--- src/rtl/axi4lite_req_arbiter.sv ---
// Two-requester round-robin front end for an AXI4-Lite master: one command in flight,
// per-command timeout that answers with SLVERR when the master never completes.
module axi4lite_req_arbiter #(
    parameter int ADDRWIDTH = 32,
    parameter int DATAWIDTH = 32,
    parameter int TIMEOUT   = 16
) (
    input  logic                 ACLK,
    input  logic                 ARESET,
    input  logic                 req0_valid,
    input  logic                 req0_write,
    input  logic [ADDRWIDTH-1:0] req0_addr,
    input  logic [DATAWIDTH-1:0] req0_wdata,
    output logic                 req0_ready,
    input  logic                 req1_valid,
    input  logic                 req1_write,
    input  logic [ADDRWIDTH-1:0] req1_addr,
    input  logic [DATAWIDTH-1:0] req1_wdata,
    output logic                 req1_ready,
    output logic                 rsp0_valid,
    output logic                 rsp1_valid,
    output logic [DATAWIDTH-1:0] rsp_rdata,
    output logic [1:0]           rsp_resp,
    output logic                 mst_rd_en,
    output logic                 mst_wr_en,
    output logic [ADDRWIDTH-1:0] mst_raddr,
    output logic [ADDRWIDTH-1:0] mst_waddr,
    output logic [DATAWIDTH-1:0] mst_wdata,
    input  logic                 mst_rd_done,
    input  logic                 mst_wr_done,
    input  logic [DATAWIDTH-1:0] mst_rdata,
    input  logic [1:0]           mst_resp
);
    typedef enum logic [1:0] {IDLE, ISSUE, WAIT, RESP} state_t;
    localparam logic [7:0] WAIT_LAST = 8'(TIMEOUT - 1);
    localparam logic [1:0] SLVERR    = 2'b10;

    state_t                 state;
    logic                   last_gnt;
    logic                   cur_id;
    logic                   cur_write;
    logic [7:0]             wait_cnt;
    logic                   grant0;
    logic                   grant1;
    logic                   done_match;
    logic                   sel_write;
    logic [ADDRWIDTH-1:0]   sel_addr;
    logic [DATAWIDTH-1:0]   sel_wdata;

    // last_gnt = 1 means req1 was served last, so req0 now has priority
    always_comb begin
        grant0     = req0_valid && (!req1_valid || last_gnt);
        grant1     = req1_valid && !grant0;
        sel_write  = grant1 ? req1_write : req0_write;
        sel_addr   = grant1 ? req1_addr  : req0_addr;
        sel_wdata  = grant1 ? req1_wdata : req0_wdata;
        done_match = cur_write ? mst_wr_done : mst_rd_done;
    end

    assign req0_ready = !ARESET && (state == IDLE) && grant0;
    assign req1_ready = !ARESET && (state == IDLE) && grant1;

    always_ff @(posedge ACLK or posedge ARESET) begin
        if (ARESET) begin
            state      <= IDLE;
            last_gnt   <= 1'b1;
            cur_id     <= 1'b0;
            cur_write  <= 1'b0;
            wait_cnt   <= 8'd0;
            mst_rd_en  <= 1'b0;
            mst_wr_en  <= 1'b0;
            mst_raddr  <= '0;
            mst_waddr  <= '0;
            mst_wdata  <= '0;
            rsp0_valid <= 1'b0;
            rsp1_valid <= 1'b0;
            rsp_rdata  <= '0;
            rsp_resp   <= 2'b00;
        end else begin
            case (state)
                IDLE: begin
                    if (grant0 || grant1) begin
                        cur_id    <= grant1;
                        cur_write <= sel_write;
                        if (sel_write) begin
                            mst_wr_en <= 1'b1;
                            mst_waddr <= sel_addr;
                            mst_wdata <= sel_wdata;
                        end else begin
                            mst_rd_en <= 1'b1;
                            mst_raddr <= sel_addr;
                        end
                        state <= ISSUE;
                    end
                end
                ISSUE: begin
                    mst_rd_en <= 1'b0;
                    mst_wr_en <= 1'b0;
                    wait_cnt  <= 8'd0;
                    state     <= WAIT;
                end
                WAIT: begin
                    // a matching done in the final wait cycle wins over the timeout
                    if (done_match) begin
                        rsp_resp   <= mst_resp;
                        rsp_rdata  <= cur_write ? '0 : mst_rdata;
                        rsp0_valid <= !cur_id;
                        rsp1_valid <= cur_id;
                        state      <= RESP;
                    end else if (wait_cnt == WAIT_LAST) begin
                        rsp_resp   <= SLVERR;
                        rsp_rdata  <= '0;
                        rsp0_valid <= !cur_id;
                        rsp1_valid <= cur_id;
                        state      <= RESP;
                    end else begin
                        wait_cnt <= wait_cnt + 8'd1;
                    end
                end
                RESP: begin
                    rsp0_valid <= 1'b0;
                    rsp1_valid <= 1'b0;
                    last_gnt   <= cur_id;
                    state      <= IDLE;
                end
                default: state <= IDLE;
            endcase
        end
    end
endmodule

--- config.mk ---
export PLATFORM = ihp-sg13g2
export DESIGN_NAME = axi4lite_req_arbiter
export DESIGN_NICKNAME = d
export VERILOG_FILES = /design/src/rtl/axi4lite_req_arbiter.sv
export SDC_FILE = /design/constraint.sdc
export NUM_CORES = 1
export LEC_CHECK = 0
export BUFFER_PORTS_ARGS = -buffer_cell sg13g2_buf_2
export CORE_UTILIZATION = 45
export DETAILED_ROUTE_END_ITERATION = 10
export PLACE_DENSITY = 0.78
export SKIP_LAST_GASP = 1
export SLEW_MARGIN = 10
export SYNTH_ARGS = -nofsm -noshare
export SYNTH_HDL_FRONTEND = slang
export SYNTH_SLANG_ARGS = --single-unit
--- constraint.sdc ---
create_clock -name ACLK -period 4.6 [get_ports ACLK]
set_input_delay 0.92 -clock ACLK [delete_from_list [all_inputs] [get_ports ACLK]]
set_output_delay 0.92 -clock ACLK [all_outputs]
set_load 0.05 [all_outputs]
==> Implementation_results.wiki, run 1 <==
{| class="wikitable"
! Metric !! Value
|-
| Status || complete, but fails checks
|-
| Violated checks || max-fanout violations
|-
| Number of nets in the layout || 1,100
|-
| Number of antenna diodes || 0
|-
| Net count after synthesis || 717
|-
| ANT nets after route || 0
|-
| CP max-delay cell || sg13g2_nor4_1
|-
| Clock buffer count from CTS || 49
|-
| Antenna violations before repair || 0
|-
| Weighted congestion reported at the end of routability-driven placement || around 0.6
|-
| Remaining design rule violation count || 0
|-
| Quantity of hold-fixing buffers added after cts || 0
|-
| Number of instances in the placed design || 879
|-
| Slew at the pin closest to its max-slew limit || 0.486 ns
|-
| Peak clock frequency supported by timing || 374 MHz
|-
| Final Cycle Share || 0.581
|-
| List of cells traversed by the critical path || buf_2, nand2b_1, nand2_1, nor4_1, buf_2
|-
| Fraction of the yosys area taken by sequential cells || 0.573
|-
| Global-route wire length before repair || 42,700 um
|-
| Number of top-level design ports || 306
|-
| Kind of critical path || in -> out
|-
| Synthesized area per cell || 23.0 um^2
|-
| Dominant cell by count in the synthesized netlist || sg13g2_mux2_1
|-
| Final setup violation count || 0
|-
| Cell family with the largest share of critical-path delay || simple AND/OR/NAND/NOR gates
|-
| Cell area after technology mapping || ~13,000 um^2
|-
| Max Cap Violations || 0
|-
| Synth cell count leaders || 161 x sg13g2_mux2_1, 147 x sg13g2_dfrbpq_1, 44 x sg13g2_o21ai_1
|-
| CP Buf/Inv Count || 2
|-
| Setup repair after global routing missed its margin || false
|-
| Routed len/inst || ~31 um
|-
| Fin Setup TNS || 0 ns
|-
| Number of register bits inferred by synthesis || roughly 150
|-
| Post-CTS clock slew at the launch and capture registers of the worst setup and hold paths || roughly 0.020 ns
|-
| H-Tree Level Count || 5
|-
| Number of hold violations in the final report || 0
|-
| Core area || 27,100 um^2
|-
| Max-slew violation total from the final report || 0
|-
| CTS Root Cell || sg13g2_buf_8
|-
| Worst Slack Setup Final || 1.93 ns
|-
| Min-Delay Startpoint || mst_rd_en$_DFFE_PP0P_
|-
| Post-route design area || around 17,000 um^2
|-
| Worst supply voltage drop on vdd || between 2000 and 3000 uV
|-
| Leading post-synthesis cells by cell area || sg13g2_dfrbpq_1 57%, sg13g2_mux2_1 23%, sg13g2_o21ai_1 3.2%
|-
| Total power divided by cell area || 390 nW/um^2
|-
| Effective utilization at floorplan || 0.464
|-
| Data required time at the worst endpoint || 3.68 ns
|-
| Max-fanout violation count || 1
|-
| Cell leakage power || 0.798 uW
|-
| Vertical extent of the die || about 200 um
|-
| Area growth from synthesis to layout || 32.7%
|-
| Number of instances in the synthesized netlist || 547
|-
| Clock tree from TritonCTS || done
|-
| Class of the tightest hold or removal check || reg -> reg
|-
| Total half-perimeter wirelength after legalization and detailed placement || 23,000 um
|-
| Signal arrival time at the worst endpoint || 1.75 ns
|-
| Sinks on the clock net || 147
|-
| Most used flip-flop cell after synthesis || sg13g2_dfrbpq_1
|-
| Time the final worst path needs with I/O delays and setup || roughly 2.7 ns
|-
| Area share of the leading cell type in the synthesized netlist || 0.573
|-
| Buffers added on ports || 305
|-
| Non-Filler Instances || 941
|-
| Critical path launch point || req0_valid
|-
| Clock Latency Late Sink || 0.37 ns
|-
| Die Width || 202 um
|-
| Resized cells post-CTS || 0
|-
| Top fanout value on the critical path || 6
|-
| Area of the die || 40,800 um^2
|-
| Pre-CTS worst setup slack || approximately 1.9 ns
|-
| Via count of the first global-routing pass || 5,725
|-
| Filler instances || 1,293
|-
| Critical Path Sink Type || output pin
|-
| Overall Global Routing Usage || 0.0924
|-
| Setup Fix Bufs, Post-CTS || 0
|-
| Post-synth cell types || 31
|-
| Number of core rows || 43
|-
| Drt initial violations || 214
|-
| DP Area || between 15,000 and 20,000 um^2
|-
| Post-detailed-routing wire length || 28,800 um
|-
| Number of well taps || 0
|-
| Max clock buf depth || 3
|-
| Category of the worst setup path launch point || input port
|-
| GR Overflow Total || 0
|-
| Setup skew after layout || 0.00439 ns
|-
| Share of layout cells above drive strength 1 || 0.380
|-
| Multi-input logic area || 4420 um^2
|-
| Slew Limit Headroom || 0.806
|-
| Top cell type by total area after synthesis || sg13g2_dfrbpq_1
|-
| Largest stage delay on the critical path || around 0.25 ns
|-
| Ys Warns || 1
|-
| Via Count || between 5,000 and 6,000
|-
| Startpoint of the lowest-slack register-to-register path || state[1]$_DFFE_PP0P_
|-
| Most prevalent standard cell on the critical path || sg13g2_buf_2
|-
| Via-per-instance ratio || approximately 5.6
|-
| Area taken by flip-flops and latches || between 7000 and 8000 um^2
|-
| Maximum number of pins on one net before global-route repair || 17
|-
| Pre-antenna DRT Iters || 4
|}
==> power breakdown <==
part / internal (uW) / total [uW] / switching, uW
Clock: 1040 / 1490 / 448
Sequential: 2540 / 2750 / 209
Combinational: 786 / 2260 / 1480
Total: 4370 / 6500 / 2130
==> cells by family (layout without fill, tap and decap cells) <==
kind of cell | count (synthesis) | in the layout | share of synthesized area
flip-flops | 147 | 147 | 0.573
multiplexers | 161 | 161 | 0.233
AND/OR/NAND/NOR | 97 | 97 | 0.0712
XOR/XNOR | 2 | 2 | 0.00231
buffers and inverters | 81 | 475 | 0.0752
AO/OA/AOI/OAI | 59 | 59 | 0.0455
==> metal layers <==
metal / routed length, um / share of wire / global-route usage
Metal2: 14600 / 0.51 / 0.215
Metal3: 13900 / 0.48 / 0.160
Metal4: 245 / 0.0085 / 0.000866
Metal5: 0 / 0 / 0
==> cells in the final DEF, fill, tap and decap left out, drive strengths merged <==
| cell | instances |
|---|---|
| a21o | 3 |
| a21oi | 6 |
| a221oi | 4 |
| a22oi | 2 |
| and2 | 3 |
| and4 | 2 |
| buf | 420 |
| dfrbpq | 147 |
| inv | 55 |
| mux2 | 161 |
| nand2 | 14 |
| nand2b | 4 |
| nand3 | 41 |
| nand3b | 3 |
| nand4 | 1 |
| nor2 | 12 |
| nor2b | 4 |
| nor3 | 3 |
| nor4 | 7 |
| o21ai | 44 |
| or2 | 1 |
| or3 | 1 |
| or4 | 1 |
| xnor2 | 2 |
==> state kept, by name, indices dropped and copies added, names as in the netlist, 2 cells and up <==
name	count
mst_raddr	32
mst_waddr	32
mst_wdata	32
rsp_rdata	32
rsp_resp	2
state	2
wait_cnt	8
==> worst register-to-register path, delay by kind of cell, from the launching register on <==
family	cells	stage delay (ns)
compound gates	2	0.50
buf+inv	3	0.76
simple gates	1	0.12
mux	1	0.21
flops	1	0.24
==> worst paths after layout <==
path / to / depth (start not counted) / slack (ns)
max in group asynchronous: mst_waddr[28]$_DFFE_PP0P_ / 7 / 2.63
worst min-delay path: mst_rd_en$_DFFE_PP0P_ / 2 / 0.29
worst max register to register: mst_wdata[19]$_DFFE_PP0P_ / 7 / 2.65
min in group asynchronous: rsp0_valid$_DFFE_PP0P_ / 2 / 0.84
worst min register to register: mst_rd_en$_DFFE_PP0P_ / 2 / 0.29
worst max-delay path: req1_ready / 5 / 1.93
==> through the flow <==
step / hold slack [ns] / utilization / power [uW]
after floorplan: 0.270 / - / 4430
after global placement: 0.278 / 0.558 / 5000
after detailed placement: 0.283 / 0.558 / 5030
after CTS: 0.291 / 0.616 / 6530
after global routing: 0.302 / 0.616 / 6740
final: 0.288 / 0.616 / 6500
==> layout make-up <==
| type | count | share of cell area |
|---|---|---|
| Sequential cell | 147 | 0.432 |
| Timing Repair Buffer | 371 | 0.195 |
| Multi-Input combinational cell | 319 | 0.265 |
| Clock inverter | 13 | 0.00425 |
| Clock buffer | 49 | 0.0902 |
| Inverter | 42 | 0.0138 |
Note: power is estimated with default switching activity, not from simulation.
==> run 2, diff against run 1 <==
ABC_AREA = 1   (was not set)
CORE_UTILIZATION = 50   (was 45)
PLACE_DENSITY = 0.82   (was 0.78)
clock period = 2.72 ns   (was 4.6 ns; I/O delays follow)
==> run 2 against run 1 <==
Effect of this change:
- the flow still finishes with violations (max-fanout violations)
- sequential cell count is the same
- critical path depth grew 2
- sequential share of layout area down 0.68 points
- critical endpoint unchanged
==> Implementation_results.wiki, run 2 <==
{| class="wikitable"
! Metric !! Value
|-
| Status || complete, but fails checks
|-
| Violated checks || max-fanout violations
|-
| Maximum number of pins on one net before global-route repair || 17 (unchanged)
|-
| Vertical extent of the die || 194 um (-4.0%)
|-
| CTS Root Cell || sg13g2_buf_8
|-
| Fraction of the yosys area taken by sequential cells || 0.569 (-0.00411)
|-
| Routed len/inst || 26.7 um (-13%)
|-
| Max-slew violation total from the final report || 0 (unchanged)
|-
| Data required time at the worst endpoint || 2.18 ns (-1.50 ns)
|-
| Most common cell after layout, fill and taps aside || sg13g2_buf_2
|-
| Buffers added on ports || 305 (unchanged)
|-
| Clock tree from TritonCTS || done
|-
| Commonest cells after routing, fill and taps aside || 307 x sg13g2_buf_2, 151 x sg13g2_nand2_1, 147 x sg13g2_dfrbpq_1
|-
| Share of layout cells above drive strength 1 || 0.317 (-0.0632)
|-
| Post-synth cell types || 25 (-19%)
|-
| Weighted congestion reported at the end of routability-driven placement || 0.619 (+0.91%)
|-
| Max-fanout violation count || 1 (unchanged)
|-
| Final Cycle Share || 0.686
|-
| Slew Limit Headroom || 0.889 (+0.0831)
|-
| Number of register bits inferred by synthesis || 147 (unchanged)
|-
| Number of antenna diodes || 0 (unchanged)
|-
| Fin Setup TNS || 0 ns (unchanged)
|-
| Pre-CTS worst setup slack || 0.764 ns (-1.16 ns)
|-
| Peak clock frequency supported by timing || 536 MHz
|-
| Number of core rows || 41 (-4.7%)
|-
| Antenna violations before repair || 0 (unchanged)
|-
| Global-route wire length before repair || 45,800 um (+7.2%)
|-
| Post-CTS clock slew at the launch and capture registers of the worst setup and hold paths || 0.02 ns (about the same)
|-
| H-Tree Level Count || 5 (unchanged)
|-
| Kind of critical path || in -> out
|-
| Number of instances in the placed design || 1,101 (+25%)
|-
| Resized cells post-CTS || 0 (unchanged)
|-
| Slew at the pin closest to its max-slew limit || 0.277 ns (-0.208 ns)
|-
| Number of top-level design ports || 306 (unchanged)
|-
| Utilization after layout || 0.690 (+0.0742)
|-
| Quantity of hold-fixing buffers added after cts || 0 (unchanged)
|-
| Dominant cell by count in the synthesized netlist || sg13g2_nand2_1
|-
| Remaining design rule violation count || 0 (unchanged)
|-
| Number of well taps || 0 (unchanged)
|-
| Cell leakage power || 0.614 uW (-23%)
|-
| Net count after synthesis || 920 (+28%)
|-
| Synthesized area per cell || 16.9 um^2 (-27%)
|-
| Top cell type by total area after synthesis || sg13g2_dfrbpq_1
|-
| Category of the worst setup path launch point || input port
|-
| Pre-antenna DRT Iters || 5 (+1)
|-
| Cell area after technology mapping || 12,700 um^2 (+0.72%)
|-
| Critical Path Sink Type || output pin
|-
| Core area || 24,500 um^2 (-9.3%)
|-
| Number of hold violations in the final report || 0 (unchanged)
|-
| Number of instances in the synthesized netlist || 750 (+37%)
|-
| Max clock buf depth || 3 (unchanged)
|-
| Area growth from synthesis to layout || 33.8%
|-
| Drt initial violations || 427 (+100%)
|-
| Ys Warns || 1 (unchanged)
|-
| Sinks on the clock net || 147 (unchanged)
|-
| ANT nets after route || 0 (unchanged)
|-
| Leading post-synthesis cells by cell area || sg13g2_dfrbpq_1 57%, sg13g2_o21ai_1 9.8%, sg13g2_nand2_1 8.7%
|-
| Effective utilization at floorplan || 0.515 (+0.0514)
|-
| Synth cell count leaders || 151 x sg13g2_nand2_1, 147 x sg13g2_dfrbpq_1, 136 x sg13g2_o21ai_1
|-
| Total half-perimeter wirelength after legalization and detailed placement || 25,000 um (+8.3%)
|-
| Setup skew after layout || 0.00747 ns (+0.00307 ns)
|-
| Setup Fix Bufs, Post-CTS || 0 (unchanged)
|-
| Clock Latency Late Sink || 0.37 ns (about the same)
|-
| Final setup violation count || 0 (unchanged)
|-
| Setup repair after global routing missed its margin || false
|-
| Area share of the leading cell type in the synthesized netlist || 0.569 (-0.00411)
|-
| Most used flip-flop cell after synthesis || sg13g2_dfrbpq_1
|-
| GR Overflow Total || 0 (unchanged)
|-
| Clock buffer count from CTS || 49 (unchanged)
|-
| Area of the die || 37,700 um^2 (-7.8%)
|-
| Worst Slack Setup Final || 0.854 ns (-1.07 ns)
|-
| Total power divided by cell area || 629 nW/um^2 (+61%)
|-
| Top fanout value on the critical path || 5 (-1)
|-
| Die Width || 194 um (-4.0%)
|-
| Non-Filler Instances || 1,163 (+24%)
|-
| Signal arrival time at the worst endpoint || 1.32 ns (-0.43 ns)
|-
| Time the final worst path needs with I/O delays and setup || ~1.9 ns
|-
| Worst supply voltage drop on vdd || 10,500 uV (+300%)
|-
| Number of nets in the layout || 1,322 (+20%)
|-
| Via count of the first global-routing pass || 6,558 (+15%)
|-
| Via-per-instance ratio || 5.48 (-2.3%)
|-
| Post-detailed-routing wire length || 31,100 um (+7.9%)
|-
| Class of the tightest hold or removal check || reg -> reg
|-
| Via Count || 6,376 (+21%)
|-
| Max Cap Violations || 0 (unchanged)
|-
| Overall Global Routing Usage || 0.107 (+0.0149)
|}
## run 2: cell count changes in the layout (fill, tap and decap cells not counted), moves of 36 or more
cell | previous run | this run
sg13g2_mux2_1 | 161 | 32
sg13g2_a21oi_1 | 6 | 42
sg13g2_o21ai_1 | 44 | 136
sg13g2_nand2_1 | 14 | 151
sg13g2_inv_1 | 54 | 96
## run 2: logic make-up after synthesis
group / after synthesis / synth area share
flops: 147 / 0.569
buf+inv: 135 / 0.0972
compound gates: 183 / 0.133
simple gates: 253 / 0.155
mux: 32 / 0.0459
## run 2: final timing paths
check	start	to	slack, ns	cells past startpoint
setup / recovery	req1_valid	req1_ready	0.85	7
min in group asynchronous	ARESET	rsp_rdata[27]$_DFFE_PP0P_	0.48	2
setup reg to reg	last_gnt$_DFFE_PP1P_	mst_raddr[23]$_DFFE_PP0P_	1.16	8
max in group asynchronous	ARESET	mst_raddr[9]$_DFFE_PP0P_	1.49	5
hold reg to reg	rsp0_valid$_DFFE_PP0P_	rsp0_valid$_DFFE_PP0P_	0.29	2
hold / removal	rsp0_valid$_DFFE_PP0P_	rsp0_valid$_DFFE_PP0P_	0.29	2
## run 2: area by class of cell
type / count / area, um^2
multi-input cells: 468 / 4220
fillers: 1133 / 7610
clock buffers: 49 / 1500
clock inverters: 13 / 70.8
repair buffers: 397 / 3440
flip-flops and latches: 147 / 7200
inverters: 89 / 499
## run 2: where the power goes
| part | switching (uW) | total [uW] | internal [uW] |
|---|---|---|---|
| combinational | 2580 | 3590 | 1010 |
| clock | 749 | 2510 | 1760 |
| sequential | 323 | 4550 | 4230 |
| total | 3650 | 10600 | 6990 |
## run 2: through the flow
step / hold slack (ns) / power (uW) / cell area [um^2]
after global placement: 0.276 / 8070 / 15400
after CTS: 0.287 / 10700 / 16900
after floorplan: 0.271 / 7100 / 12700
final: 0.286 / 10600 / 16900
after detailed placement: 0.280 / 8150 / 15400
after global routing: 0.295 / 11100 / 16900
## run 2: worst max-delay path: stages
cell	delay (ns)
sg13g2_buf_2	0.06
sg13g2_inv_2	0.03
sg13g2_a21oi_2	0.12
sg13g2_buf_1	0.21
sg13g2_inv_1	0.06
sg13g2_nor3_1	0.11
sg13g2_buf_2	0.18
## run 2: layer usage
metal   vias up  GRT usage  wire [um]
Metal1     3334          -          -
Metal3      129      0.157      12600
Metal2     2909      0.282      17600
Metal4        4    0.00378        913
Metal5        -          0          3
==> run 3, diff against run 2 <==
clock period = 1.8 ns   (was 2.72 ns; I/O delays follow)
==> run 3 against run 2 <==
Effect of this change:
- the flow still finishes with violations (max-fanout violations)
- clock power is 51% higher
- critical path depth is 1 lower
- cell count is 0.86% higher
- utilization is 0.67 points higher
- critical endpoint unchanged
- highest routed layer unchanged
==> Implementation_results.wiki, run 3 (synthesis results as in run 2) <==
{| class="wikitable"
! Metric !! Value
|-
| Largest stage delay on the critical path || 0.19 ns (-0.02 ns)
|-
| Resized cells post-CTS || 0 (unchanged)
|-
| Relative contribution of combinational cells to total power || 0.339 (about the same)
|-
| Clock tree from TritonCTS || done
|-
| Worst supply voltage drop on vdd || 9750 uV (-6.7%)
|-
| Weighted congestion reported at the end of routability-driven placement || 0.605 (-2.2%)
|-
| Overall Global Routing Usage || 0.109 (+0.00147)
|-
| Setup repair after global routing missed its margin || false
|-
| Fin Setup TNS || 0 ns (unchanged)
|-
| Category of the worst setup path launch point || register
|-
| Number of well taps || 0 (unchanged)
|-
| Critical Path Sink Type || output pin
|-
| CP max-delay cell || sg13g2_dfrbpq_1
|-
| Status || complete, but fails checks
|-
| CP Buf/Inv Count || 4 (-1)
|-
| Clock Latency Late Sink || 0.37 ns (about the same)
|-
| Area of the die || 37,700 um^2 (unchanged)
|-
| Kind of critical path || reg -> out
|-
| Number of hold violations in the final report || 0 (unchanged)
|-
| Signal arrival time at the worst endpoint || 1.15 ns (-0.17 ns)
|-
| Sinks on the clock net || 147 (unchanged)
|-
| GR Overflow Total || 0 (unchanged)
|-
| Violated checks || max-fanout violations
|-
| Max-fanout violation count || 1 (unchanged)
|-
| Via count of the first global-routing pass || 6,434 (-1.9%)
|-
| Via-per-instance ratio || 5.45 (-0.68%)
|-
| Most common cell after layout, fill and taps aside || sg13g2_buf_2
|-
| List of cells traversed by the critical path || inv_2, a21oi_2, buf_2, inv_1, nor3_1, buf_2
|-
| Via Count || 6,387 (+0.17%)
|-
| ANT nets after route || 0 (unchanged)
|-
| Effective utilization at floorplan || 0.515 (unchanged)
|-
| Switching part of the total || 0.342 (-0.00130)
|-
| H-Tree Level Count || 5 (unchanged)
|-
| Total power divided by cell area || 945 nW/um^2 (+50%)
|-
| CTS Root Cell || sg13g2_buf_8
|-
| Final Cycle Share || 0.838
|-
| Total half-perimeter wirelength after legalization and detailed placement || 25,300 um (+1.4%)
|-
| Drt initial violations || 270 (-37%)
|-
| Number of antenna diodes || 0 (unchanged)
|-
| Post-CTS clock slew at the launch and capture registers of the worst setup and hold paths || 0.03 ns (about the same)
|-
| Remaining design rule violation count || 0 (unchanged)
|-
| Sw power || 5520 uW (+51%)
|-
| Max clock buf depth || 3 (unchanged)
|-
| Post-detailed-routing wire length || 31,600 um (+1.7%)
|-
| Setup Fix Bufs, Post-CTS || 0 (unchanged)
|-
| Max Cap Violations || 0 (unchanged)
|-
| Pre-antenna DRT Iters || 4 (-1)
|-
| Global-route wire length before repair || 46,200 um (+0.86%)
|-
| Peak clock frequency supported by timing || 663 MHz
|-
| Number of core rows || 41 (unchanged)
|-
| Die Width || 194 um (unchanged)
|-
| Routed len/inst || 26.9 um (+0.79%)
|-
| Antenna violations before repair || 0 (unchanged)
|-
| Area growth from synthesis to layout || 35.1%
|-
| Non-Filler Instances || 1,173 (+0.86%)
|-
| Final setup violation count || 0 (unchanged)
|-
| Number of instances in the placed design || 1,111 (+0.91%)
|-
| Class of the tightest hold or removal check || in -> reg
|-
| Relative contribution of the clock network to total power || 0.235 (about the same)
|-
| Seq pwr share || 0.426 (about the same)
|-
| Number of nets in the layout || 1,332 (+0.76%)
|-
| Data required time at the worst endpoint || 1.44 ns (-0.74 ns)
|-
| Cell leakage power || 0.606 uW (-1.3%)
|-
| Number of top-level design ports || 306 (unchanged)
|-
| Max-slew violation total from the final report || 0 (unchanged)
|-
| Cell family with the largest share of critical-path delay || buffers and inverters
|-
| Worst hold slack || 0.164 ns (-0.122 ns)
|-
| Commonest cells after routing, fill and taps aside || 316 x sg13g2_buf_2, 151 x sg13g2_nand2_1, 147 x sg13g2_dfrbpq_1
|-
| Maximum number of pins on one net before global-route repair || 17 (unchanged)
|-
| Core area || 24,500 um^2 (unchanged)
|-
| Buffers added on ports || 305 (unchanged)
|-
| Vertical extent of the die || 194 um (unchanged)
|-
| Slew Limit Headroom || 0.907 (+0.0180)
|-
| Internal power || 10,600 uW (+52%)
|-
| Quantity of hold-fixing buffers added after cts || 0 (unchanged)
|-
| Top fanout value on the critical path || 6 (+1)
|-
| Share of layout cells above drive strength 1 || 0.327 (+0.0101)
|-
| Setup skew after layout || 0.00519 ns (-0.00228 ns)
|-
| Most prevalent standard cell on the critical path || sg13g2_buf_2
|-
| Time the final worst path needs with I/O delays and setup || 1.51 ns
|-
| Slew at the pin closest to its max-slew limit || 0.232 ns (-0.0450 ns)
|-
| Clock buffer count from CTS || 49 (unchanged)
|}
## run 3: cell types whose count changed in the layout (fill, tap and decap cells not counted), sizes merged
cell,change
buf,+10
## run 3: per-layer routing
metal	global-route usage	vias up	routed length, um
Metal1	-	3360	-
Metal2	0.291	2908	18100
Metal3	0.157	115	12600
Metal4	0.00166	4	879
Metal5	0	-	7
## run 3: final timing paths
check / from / to / slack (ns) / depth (start not counted)
setup / recovery: last_gnt$_DFFE_PP1P_ / req1_ready / 0.29 / 6
hold / removal: mst_resp[0] / rsp_resp[0]$_DFFE_PP0P_ / 0.16 / 3
setup reg to reg: state[0]$_DFFE_PP0P_ / mst_waddr[25]$_DFFE_PP0P_ / 0.41 / 10
hold reg to reg: rsp_rdata[24]$_DFFE_PP0P_ / rsp_rdata[24]$_DFFE_PP0P_ / 0.29 / 2
max in group asynchronous: ARESET / mst_waddr[2]$_DFFE_PP0P_ / 1.02 / 4
min in group asynchronous: ARESET / last_gnt$_DFFE_PP1P_ / 0.25 / 2
## run 3: power groups by stage
stage	Clock, uW	Sequential [uW]	Combinational, uW
6_report	3790	6880	5480
2_1_floorplan	0	8960	1750
4_1_cts	3820	6890	5520
5_1_grt	3970	6990	5860
3_3_place_gp	0	6870	5400
3_5_place_dp	0	6890	5500
## run 3: area by class of cell
type / count / area (um^2)
multi-input cells: 468 / 4220
clock buffers: 49 / 1500
flip-flops and latches: 147 / 7200
repair buffers: 407 / 3600
fillers: 1131 / 7450
clock inverters: 13 / 70.8
inverters: 89 / 503
## run 3: tightest hold or removal path: stages
cell	delay, ns
sg13g2_buf_2	0.06
sg13g2_nand2_1	0.04
sg13g2_nand2_1	0.04
## run 3: through the flow
step / cell area (um^2) / setup slack [ns] / total power [uW] / util
final: 17100 / 0.291 / 16200 / 0.697
after global routing: 17100 / 0.178 / 16800 / 0.697
after CTS: 17100 / 0.271 / 16200 / 0.697
after detailed placement: 15500 / 0.223 / 12400 / 0.632
after global placement: 15500 / 0.265 / 12300 / 0.632
after floorplan: 12700 / 0.135 / 10700 / -
